<file path="config.mk">
export PLATFORM = ihp-sg13g2
export DESIGN_NAME = cd4b_sync
export DESIGN_NICKNAME = d
export VERILOG_FILES = /design/src/rtl/cd4b_sync_pkg.sv /design/src/rtl/cd4b_sync_tff.sv /design/src/rtl/cd4b_sync.sv
export SDC_FILE = /design/constraint.sdc
export NUM_CORES = 1
export LEC_CHECK = 0
export ABC_AREA = 1
export BUFFER_PORTS_ARGS = -buffer_cell sg13g2_buf_2
export CAP_MARGIN = 20
export CORE_AREA = 22 22 85 88
export DETAILED_ROUTE_END_ITERATION = 6
export DIE_AREA = 0 0 107 110
export MAX_ROUTING_LAYER = Metal4
export PLACE_DENSITY = 0.34
export REMOVE_ABC_BUFFERS = 1
export SYNTH_ARGS = -nofsm -noshare
export SYNTH_HDL_FRONTEND = slang
export SYNTH_SLANG_ARGS = --single-unit
</file>
<file path="constraint.sdc">
create_clock -name clk -period 0.9 [get_ports clk]
set_input_delay 0.09 -clock clk [delete_from_list [all_inputs] [get_ports clk]]
set_output_delay 0.09 -clock clk [all_outputs]
set_load 0.01 [all_outputs]
</file>
<file path="src/rtl/cd4b_sync_pkg.sv">
// ============================================================================
//  Module   : cd4b_sync_pkg
//  Purpose  : Shared control-priority codes and load-clamp helper for the
//             cd4b_sync descending counter.
//  Revision : 1.0 - initial release
// ============================================================================
`default_nettype none

package cd4b_sync_pkg;

    // Per-edge control selection, in decreasing priority order.
    localparam logic [2:0] SEL_CLR  = 3'd0;
    localparam logic [2:0] SEL_PR   = 3'd1;
    localparam logic [2:0] SEL_LD   = 3'd2;
    localparam logic [2:0] SEL_DEC  = 3'd3;
    localparam logic [2:0] SEL_HOLD = 3'd4;

    // Out-of-range load values saturate to the top of the count range.
    function automatic logic [31:0] clamp_load(input logic [31:0] d,
                                               input logic [31:0] modulus);
        return (d < modulus) ? d : (modulus - 32'd1);
    endfunction

endpackage

`default_nettype wire

</file>
<file path="src/rtl/cd4b_sync_tff.sv">
// ============================================================================
//  Module   : cd4b_sync_tff
//  Purpose  : T flip-flop cell (tff_sync) with synchronous active-low clear
//             and preset plus a parallel-load override.
//  Revision : 1.0 - initial release
// ============================================================================
`default_nettype none

module cd4b_sync_tff (
    input  logic clk,
    input  logic clr_n,
    input  logic pr_n,
    input  logic ld,
    input  logic d,
    input  logic t,
    output logic q
);

    logic r_q;

    always_ff @(posedge clk) begin
        if (!clr_n) begin
            r_q <= 1'b0;
        end else if (!pr_n) begin
            r_q <= 1'b1;
        end else if (ld) begin
            r_q <= d;
        end else if (t) begin
            r_q <= ~r_q;
        end
    end

    assign q = r_q;

endmodule

`default_nettype wire

</file>
<file path="src/rtl/cd4b_sync.sv">
// ============================================================================
//  Module   : cd4b_sync
//  Purpose  : Synchronous modulo-MODULUS down counter with clear, preset,
//             parallel load, borrow-out and sticky underflow flag.
//             CD4B_AUTOSTOP_EN selects one-shot mode (stop at zero).
//  Revision : 1.0 - initial release
// ============================================================================
`default_nettype none

module cd4b_sync
    import cd4b_sync_pkg::*;
#(
    parameter int WIDTH   = 4,
    parameter int MODULUS = 16
) (
    input  logic             clk,
    input  logic             CLR,
    input  logic             PR,
    input  logic             T,
    input  logic             LD,
    input  logic [WIDTH-1:0] D,
    output logic [WIDTH-1:0] Q,
    output logic             BO,
    output logic             ZERO,
    output logic             UF
);

    localparam logic [WIDTH-1:0] c_top = WIDTH'(MODULUS - 1);

    logic [2:0]       w_sel;
    logic             w_zero;
    logic             w_dec;
    logic             w_wrap;
    logic             w_load;
    logic [WIDTH-1:0] w_load_val;
    logic [WIDTH-1:0] w_low_zero;
    logic [WIDTH-1:0] w_pr_n;
    logic             r_uf;

    always_comb begin
        w_sel      = SEL_HOLD;
        w_zero     = (Q == '0);
        w_dec      = 1'b0;
        w_wrap     = 1'b0;
        w_load     = 1'b0;
        w_load_val = c_top;

        if (!CLR) begin
            w_sel = SEL_CLR;
        end else if (!PR) begin
            w_sel = SEL_PR;
        end else if (LD) begin
            w_sel = SEL_LD;
        end else if (T) begin
            w_sel = SEL_DEC;
        end

        // Zero is never decremented through the toggle chain: it either
        // reloads the top value or holds, depending on the build.
        w_dec = (w_sel == SEL_DEC) && !w_zero;
`ifdef CD4B_AUTOSTOP_EN
        w_wrap = 1'b0;
`else
        w_wrap = (w_sel == SEL_DEC) && w_zero;
`endif
        w_load = (w_sel == SEL_PR) || (w_sel == SEL_LD) || w_wrap;
        if (w_sel == SEL_LD) begin
            w_load_val = WIDTH'(clamp_load(32'(D), 32'(MODULUS)));
        end
    end

    for (genvar i = 0; i < WIDTH; i++) begin : g_bit
        if (i == 0) begin : g_lsb
            assign w_low_zero[i] = 1'b1;
        end else begin : g_upper
            assign w_low_zero[i] = (Q[i-1:0] == '0);
        end

        // Cells whose preset bit is 0 take the preset through the load path.
        assign w_pr_n[i] = c_top[i] ? PR : 1'b1;

        cd4b_sync_tff u_tff (
            .clk   (clk),
            .clr_n (CLR),
            .pr_n  (w_pr_n[i]),
            .ld    (w_load),
            .d     (w_load_val[i]),
            .t     (w_dec & w_low_zero[i]),
            .q     (Q[i])
        );
    end

    always_ff @(posedge clk) begin
        if (!CLR) begin
            r_uf <= 1'b0;
        end else if ((w_sel == SEL_DEC) && w_zero) begin
            r_uf <= 1'b1;
        end
    end

    assign ZERO = w_zero;
    assign UF   = r_uf;
    assign BO   = w_wrap;

endmodule

`default_nettype wire

</file>
== After elaboration in Yosys (flattened, before gate mapping) ==
Index checks and enable logic that the tools add are counted.
Storage, ports and cells
  memory bits (read-only): 0
  output and inout bits: 7
  bits in latches: 0
  memories kept: 0
  memory bits (writable): 0
  register bits: 5
  logic and storage cells: 44
Operators by class
  multiplexer cells: 17
  reductions and logical operators: 8
  bitwise logic cells: 7
  shift operators: 0
  add/sub/neg operators: 0
  multipliers: 0
  $lt $le $gt $ge: 0
  div/mod/pow operators: 0
  equal/unequal tests: 7
Operators by type and width (number)
  1-bit two-way mux: 12
  3-bit two-way mux: 4
  3-bit by 1-bit inequality test with 1-bit output (second input constant): 4
  3-bit by 2-bit == test with 1-bit output (second input constant): 2
  4-bit zero test: 1
  4-bit two-way mux: 1
  1-bit inverter: 4
  1-bit AND: 3
  3-bit by 1-bit == test with 1-bit output (second input constant): 1
  3-bit zero test: 1
  1-bit logical AND: 2
  2-bit zero test: 1
  1-bit logical OR: 2
  1-bit zero test: 1

== Depth between registers and ports, before layout ==
Gate-level depths: netlist (run 1).
  depth after elaboration: 10
  depth in mapped cells: 10
  depth with buffers taken out: 10

== Cells and area by module ==
Synthesis (run 1) repeated with hierarchy kept, for this count alone.
Second synthesis, totals
  cells, all modules: 68
  area, all modules: 785.6 sq um
By module, submodules not included
  cd4b_sync_tff: instances 4, cells an instance 9, seq. area each 49.0 sq um, area an instance 117.9 sq um
  cd4b_sync: instances 1, cells an instance 32, seq. area each 49.0 sq um, area an instance 313.9 sq um

== Worst setup path before layout (run 1) ==
Ideal clock, no wire load.
  kind: register to register
  start point: register g_bit[0].u_tff.r_q
  end point: register g_bit[3].u_tff.r_q
  stages on the path, launching flop included: 9
  setup slack: 0.103 ns
  data required time: 0.780 ns
  clock period less this slack: 0.797 ns
  data arrival time: 0.677 ns
  cells stage by stage: dfrbpq_1 -> nor2_2 -> nand2_1 -> nand3_1 -> nor2_2 -> nor2_2 -> nand2_2 -> nand2_1 -> nor2_1
Between the ends
  cells in the longest elaborated chain, start to end: 5
  elaborated cells on any way between the ends: 10
  those cells by class: eq/ne: 1; mux: 2; bitwise: 1; reduce/logical: 6
Ends and longest elaborated chain
  start: declaration: RTL line cd4b_sync_tff.sv:19  | logic r_q;
  start signal: assignment: RTL line cd4b_sync_tff.sv:29  | r_q <= ~r_q;
  4-bit zero test: RTL line cd4b_sync.sv:42  | w_zero = (Q == '0);
  1-bit zero test or 1-bit logical AND (tied branches): RTL line cd4b_sync.sv:60, cd4b_sync.sv:64
  1-bit logical AND or 1-bit logical OR (tied branches): RTL line cd4b_sync.sv:60, cd4b_sync.sv:66
  1-bit AND or 1-bit two-way mux (tied branches): RTL line cd4b_sync.sv:88, cd4b_sync_tff.sv:26
  3-bit by 1-bit inequality test with 1-bit output (no source line) or 1-bit two-way mux (tied branches)
  end signal: assignment: RTL line cd4b_sync_tff.sv:29
  end: declaration: RTL line cd4b_sync_tff.sv:19
Parallel ways exist; a longest one is shown, timed or not.
A chain may end at the register's enable or synchronous reset.

== Final worst setup path (run 1) ==
  start point: register g_bit[1].u_tff.r_q
  end point: output BO
Between the ends
  cells in the longest elaborated chain, start to end: 2
Ends and longest elaborated chain
  start: declaration: RTL line cd4b_sync_tff.sv:19
  start signal: assignment: RTL line cd4b_sync_tff.sv:29
  4-bit zero test: RTL line cd4b_sync.sv:42
  1-bit logical AND: RTL line cd4b_sync.sv:64  | w_wrap = (w_sel == SEL_DEC) && w_zero;
  end: declaration: RTL line cd4b_sync.sv:23  | output logic BO,
Every way passes these cells.

==> flow_metrics.env, run 1 <==
export IMPL_status="finished, final reports clean"
export IMPL_netlist_instances=62
export IMPL_start_util_pct=17.6
export IMPL_worst_slack_ns=0.0519
export IMPL_area_growth_pct=33.2
export IMPL_fp_row_count=17
export IMPL_gr_total_overflow=0
export IMPL_ys_warn_count=1
export IMPL_diodes=0
export IMPL_grt_antenna_before_repair=0
export IMPL_postCtsSetupBuffers=0
export IMPL_multi_input_area_sq_um=379
export IMPL_die_area_sq_um=11800
export IMPL_synthMostInstantiatedCell="nand2_1"
export IMPL_design_area_sq_um=945
export IMPL_synth_simple_gate_area_share_pct=42.2
export IMPL_num_vias=408
export IMPL_insertion_delay_ns=0.15
export IMPL_final_hold_viol_count=0
export IMPL_rsz0062_at_grt="true"
export IMPL_first_iter_violations=25
export IMPL_synth_area_leader_cell="dfrbpq_1"
export IMPL_final_nets=99
export IMPL_ios=16
export IMPL_grt_pass1_vias=497
export IMPL_utilization_pct=23.4
export IMPL_finalCriticalPeriod_ns=0.848
export IMPL_placed_area_sq_um=904
export IMPL_end_kind="output port"
export IMPL_first_pass_iters=4
export IMPL_syn_area_per_cell_sq_um=11.4
export IMPL_die_x_um=107
export IMPL_clk_path_buf_depth=2
export IMPL_ys_types=16
export IMPL_wl_metal4_um=6
export IMPL_critPathLaunchType="flip-flop"
export IMPL_fp_coreArea_sq_um=4040
export IMPL_power_density_nw_per_um2=587
export IMPL_clk_pin_slew_worst_paths_ns=0.04
export IMPL_cpPeakStageDelay_ns=0.18
export IMPL_dpl_hpwl_um=1420
export IMPL_maxCapViolCount=0
export IMPL_finalSetupViolCount=0
export IMPL_required_ns=0.81
export IMPL_netlist_area_leader_share_pct=34.5
export IMPL_cp_slowest_cell="dfrbpq_1"
export IMPL_skew_ns=0.00424
export IMPL_finalMaxSlewViolations=0
export IMPL_synth_compound_area_share_pct=10.2
export IMPL_ys_dominant_reg_cell="dfrbpq_1"
export IMPL_grtUsageTotal_pct=3.22
export IMPL_io_buffers=15
export IMPL_synth_seq_cells=5
export IMPL_drc=0
export IMPL_crit_arrival_ns=0.76
export IMPL_fmax_ghz=1.18
export IMPL_slew_headroom_pct=94.4
export IMPL_postRouteAntennaNets=0
export IMPL_clock_sinks=5
export IMPL_fill_cells=310
export IMPL_tightest_slew_ns=0.141
export IMPL_die_h_um=110
export IMPL_worstPathMaxFanout=3
export IMPL_cts_buffers=3
export IMPL_path_common_cell="nor2_2"
export IMPL_drive_gt1_share_pct=33.7
export IMPL_syn_area_sq_um=709
export IMPL_pre_cts_slack_ns=0.0339
export IMPL_period_share_pct=94.2
export IMPL_post_drt_wl_per_cell_um=18.2
export IMPL_regArea_sq_um=247
export IMPL_synth_area_leaders="dfrbpq_1 (35%), nand2_1 (10%), a21oi_1 (9.0%)"
export IMPL_gp_congestion=0.574
export IMPL_setup_tns_final_ns=0
export IMPL_power_leakage_nw=193
export IMPL_hold_class="input pin to flip-flop"
export IMPL_cts_root_buf="buf_2"
export IMPL_post_synth_mux_area_share_pct=0
export IMPL_irDropWorstVdd_uv=5770
export IMPL_critPathKind="flip-flop to output port"
export IMPL_grt_start_max_net_pins=7
export IMPL_metal2Wirelength_um=855
export IMPL_ctsHtreeMaxLevel=1
export IMPL_cts_tree="built"
export IMPL_synth_comb_area_leader="simple AND/OR/NAND/NOR gates"
export IMPL_ys_seq_area_share_pct=34.5
export IMPL_wl_metal3_um=760
export IMPL_viasPerCell=4.58
export IMPL_tapCellCount=0
export IMPL_synth_xor_area_share_pct=0
export IMPL_drv_fanout=0
export IMPL_crit_chain="nor2_2 > nand2_2 > buf_1 > nor2_2 > buf_2"
export IMPL_grt_pass1_wl_um=2850
export IMPL_wl_um=1620
export IMPL_ys_top_cells_by_count="nand2_1 (10), inv_1 (9), a21oi_1 (7), dfrbpq_1 (5), nor2_1 (5)"
-- layout by cell type, fill, tap and decap left out --
| master | synthesis | final |
|---|---|---|
| a21oi_1 | 7 | 7 |
| nand2_1 | 10 | 9 |
| nand4_1 | 2 | 2 |
| nand2_2 | 4 | 5 |
| nand2b_1 | 4 | 4 |
| dfrbpq_2 | 0 | 1 |
| nor2_1 | 5 | 4 |
| nor2_2 | 4 | 5 |
| dfrbpq_1 | 5 | 4 |
| nor3_1 | 1 | 1 |
| inv_2 | 1 | 1 |
| buf_2 | 0 | 18 |
| buf_1 | 4 | 8 |
| nand3_1 | 3 | 3 |
| inv_1 | 9 | 10 |
| o21ai_1 | 1 | 1 |
| nor2b_1 | 1 | 1 |
| tiehi | 1 | 5 |
-- critical path: cells and delay by family (launching register included) --
family                 cells  cell delay, ns
buffers and inverters      2            0.19
flip-flops                 1            0.18
AND/OR/NAND/NOR            3            0.24
-- power by group --
part,switching (mW),total (mW),internal (mW)
clock,0.0603,0.129,0.0688
combinational,0.0594,0.106,0.0463
sequential,0.00412,0.320,0.316
total,0.124,0.555,0.431
-- path summary, 6_finish.rpt --
check	from	end	slack (ns)	depth (start not counted)
worst max-delay path	g_bit[1].u_tff.q$_SDFFE_PN0P_	BO	0.05	5
worst min-delay path	PR	g_bit[2].u_tff.q$_SDFFE_PN0P_	0.19	3
worst max register to register	g_bit[1].u_tff.q$_SDFFE_PN0P_	g_bit[2].u_tff.q$_SDFFE_PN0P_	0.08	7
worst min register to register	UF$_SDFFE_PN0P_	UF$_SDFFE_PN0P_	0.31	2
-- metrics by stage --
stage                     cells  hold slack, ns  total power, mW
final                        89           0.190            0.555
after global routing         89           0.206            0.592
after CTS                    89           0.195            0.562
after detailed placement     85           0.303            0.429
after global placement       85           0.305            0.430
after floorplan              62           0.176            0.376
-- final cells by class --
cell class | instances | area share [%]
clock buffers | 3 | 2.88
tie cells | 5 | 3.84
repair buffers | 23 | 20.5
clock inverters | 1 | 0.576
inverters | 10 | 5.95
multi-input cells | 42 | 40.1
flip-flops and latches | 5 | 26.1
-- sequential cells by signal, summed over array words and instances (netlist names) --
name / cells
UF: 1
g_bit.u_tff.q: 4
-- repair_timing --
item	CTS	global route
cloned	0	0
pin swaps	0	1
hold buffers	0	0
resized for setup	1	2
endpoints found under the setup margin	1	4
-- kinds of logic (layout without fill, tap and decap cells) --
kind of cell	after synthesis	count (layout)
flops	5	5
other cells	1	5
buf+inv	14	37
simple gates	34	34
compound gates	8	8
-- routing by layer --
layer,vias to the layer above,track usage [%],part of all wire (%)
Metal3,2,3.92,47
Metal4,0,0,0.37
Metal5,-,-,0
Metal1,241,-,-
Metal2,165,5.56,53
Note: power is estimated with default switching activity, not from simulation.
==> inputs of run 2 (changes only) <==
--- a/config.mk
+++ b/config.mk
@@ -14,6 +14,7 @@
 export MAX_ROUTING_LAYER = Metal4
 export PLACE_DENSITY = 0.34
 export REMOVE_ABC_BUFFERS = 1
+export SETUP_SLACK_MARGIN = 0.5
 export SYNTH_ARGS = -nofsm -noshare
 export SYNTH_HDL_FRONTEND = slang
 export SYNTH_SLANG_ARGS = --single-unit
==> flow_metrics.env, run 2 (synthesis gave the netlist of run 1 again) <==
export IMPL_maxCapViolCount=0
export IMPL_clk_pin_slew_worst_paths_ns=0.04
export IMPL_net_switching_power_mw=0.136
export IMPL_insertion_delay_ns=0.14
export IMPL_critPathLaunchType="flip-flop"
export IMPL_reg2reg_from="g_bit[2].u_tff.q$_SDFFE_PN0P_"
export IMPL_postRouteAntennaNets=0
export IMPL_utilization_pct=27.8
export IMPL_largest_reg_flops=4
export IMPL_clock_sinks=5
export IMPL_layout_commonest_cell="buf_2"
export IMPL_gp_congestion=0.574
export IMPL_fmax_ghz=1.19
export IMPL_finalSetupViolCount=0
export IMPL_grt_start_max_net_pins=7
export IMPL_dpl_hpwl_um=1420
export IMPL_cp_slowest_cell="dfrbpq_2"
export IMPL_rrSetupSlack_ns=0.07
export IMPL_final_hold_viol_count=0
export IMPL_cts_tree="built"
export IMPL_total_power_mw=0.603
export IMPL_drc=0
export IMPL_p_int_mw=0.467
export IMPL_fp_coreArea_sq_um=4040
export IMPL_min_to="g_bit[2].u_tff.q$_SDFFE_PN0P_"
export IMPL_drive_gt1_share_pct=52.1
export IMPL_crit_arrival_ns=0.75
export IMPL_worstPathMaxFanout=3
export IMPL_diodes=0
export IMPL_end_kind="output port"
export IMPL_clk_path_buf_depth=2
export IMPL_post_drt_wl_per_cell_um=17.6
export IMPL_start_util_pct=17.6
export IMPL_first_iter_violations=25
export IMPL_wl_um=1690
export IMPL_required_ns=0.81
export IMPL_switching_share_pct=22.5
export IMPL_multi_input_area_sq_um=421
export IMPL_r2r_cells=8
export IMPL_gr_total_overflow=0
export IMPL_clkPwrFrac_pct=21.5
export IMPL_ctsHoldBuffers=0
export IMPL_finalCriticalPeriod_ns=0.842
export IMPL_hold_class="input pin to flip-flop"
export IMPL_skew_ns=0.00367
export IMPL_hp_start="PR"
export IMPL_finalMaxSlewViolations=0
export IMPL_power_density_nw_per_um2=537
export IMPL_die_area_sq_um=11800
export IMPL_seqPwrFrac_pct=53.7
export IMPL_tapCellCount=0
export IMPL_io_buffers=15
export IMPL_critPathKind="flip-flop to output port"
export IMPL_die_x_um=107
export IMPL_period_share_pct=93.6
export IMPL_setup_tns_final_ns=0
export IMPL_regArea_sq_um=250
export IMPL_grt_antenna_before_repair=0
export IMPL_num_vias=425
export IMPL_ctsHtreeMaxLevel=1
export IMPL_cpPeakStageDelay_ns=0.19
export IMPL_tightest_slew_ns=0.150
export IMPL_slew_headroom_pct=94.0
export IMPL_layout_common_cells="buf_2 (18), buf_1 (10), nand2_2 (8)"
export IMPL_cts_root_buf="buf_2"
export IMPL_fp_row_count=17
export IMPL_drv_fanout=0
export IMPL_hold_slack_ns=0.172
export IMPL_irDropWorstVdd_uv=6340
export IMPL_fill_cells=313
export IMPL_cts_buffers=3
export IMPL_grtUsageTotal_pct=3.21
export IMPL_crit_chain="nor2_2 > nand2_2 > buf_2 > nor2_2 > buf_2"
export IMPL_final_nets=106
export IMPL_cp_top_family="simple AND/OR/NAND/NOR gates"
export IMPL_worst_path_buf_inv=2
export IMPL_viasPerCell=4.43
export IMPL_grt_pass1_wl_um=2820
export IMPL_whs_path_depth=3
export IMPL_die_h_um=110
export IMPL_area_growth_pct=58.1
export IMPL_p_comb_share_pct=24.8
export IMPL_rsz0062_at_grt="true"
export IMPL_ios=16
export IMPL_grt_pass1_vias=508
export IMPL_status="finished, final reports clean"
export IMPL_first_pass_iters=3
export IMPL_worst_r2r_endpoint="g_bit[3].u_tff.q$_SDFFE_PN0P_"
export IMPL_power_leakage_nw=183
==> run 2: cell count changes in the layout (fill, tap and decap cells not counted), sizes merged <==
cell	before	now
buf	26	33
==> run 2: area by class of cell <==
| type | count | area share, % |
|---|---|---|
| multi-input combinational | 42 | 37.5 |
| inverter | 10 | 5.66 |
| clock inverter | 1 | 0.485 |
| tie | 5 | 3.24 |
| clock buffer | 3 | 2.43 |
| sequential | 5 | 22.3 |
| timing repair buffer | 30 | 28.3 |
==> run 2: power groups by stage <==
stage          Combinational [mW]  Clock (mW)  Sequential [mW]
2_1_floorplan              0.0464           0            0.330
3_3_place_gp                0.107           0            0.323
3_5_place_dp                0.107           0            0.322
4_1_cts                     0.117       0.135            0.319
5_1_grt                     0.168       0.146            0.324
6_report                    0.150       0.130            0.323
==> run 2: layer usage <==
metal	track usage, %	vias to the layer above	wire length, um	part of all wire (%)
Metal5	-	-	0	0
Metal4	0	0	0	0
Metal3	3.98	0	788	47
Metal2	5.43	169	897	53
Metal1	-	256	-	-
==> run 2: through the flow <==
| stage | instance area [sq um] | worst slack (ns) | cells |
|---|---|---|---|
| finish | 1120 | 0.0575 | 96 |
| global placement | 904 | 0.0340 | 85 |
| CTS | 989 | 0.0744 | 93 |
| detailed placement | 904 | 0.0339 | 85 |
| global route | 1120 | -0.00796 | 96 |
| floorplan | 709 | 0.0686 | 62 |
==> run 2: how the worst max path moves through the flow <==
| stage | startpoint | to | slack, ns | depth (start not counted) |
|---|---|---|---|---|
| after global routing | g_bit[0].u_tff.q$_SDFFE_PN0P_ | g_bit[3].u_tff.q$_SDFFE_PN0P_ | -0.008 | 7 |
| final | g_bit[0].u_tff.q$_SDFFE_PN0P_ | BO | 0.06 | 5 |
| after detailed placement | PR | g_bit[3].u_tff.q$_SDFFE_PN0P_ | 0.03 | 9 |
| after floorplan | g_bit[0].u_tff.q$_SDFFE_PN0P_ | g_bit[3].u_tff.q$_SDFFE_PN0P_ | 0.07 | 8 |
| after global placement | PR | g_bit[3].u_tff.q$_SDFFE_PN0P_ | 0.03 | 9 |
| after CTS | g_bit[1].u_tff.q$_SDFFE_PN0P_ | g_bit[3].u_tff.q$_SDFFE_PN0P_ | 0.07 | 7 |
==> run 2: worst reg2reg max path: cells and delay by family (launching register included) <==
kind,cells,stage delay (ns)
flip-flops,1,0.20
AND/OR/NAND/NOR,8,0.51
==> run 2: timing repair <==
| item | CTS | global route |
|---|---|---|
| hold endpoints to repair | 0 | 0 |
| endpoints found under the setup margin | 12 | 12 |
| setup buffers | 4 | 3 |
| pin swaps | 3 | 6 |
| gates resized for setup | 8 | 20 |
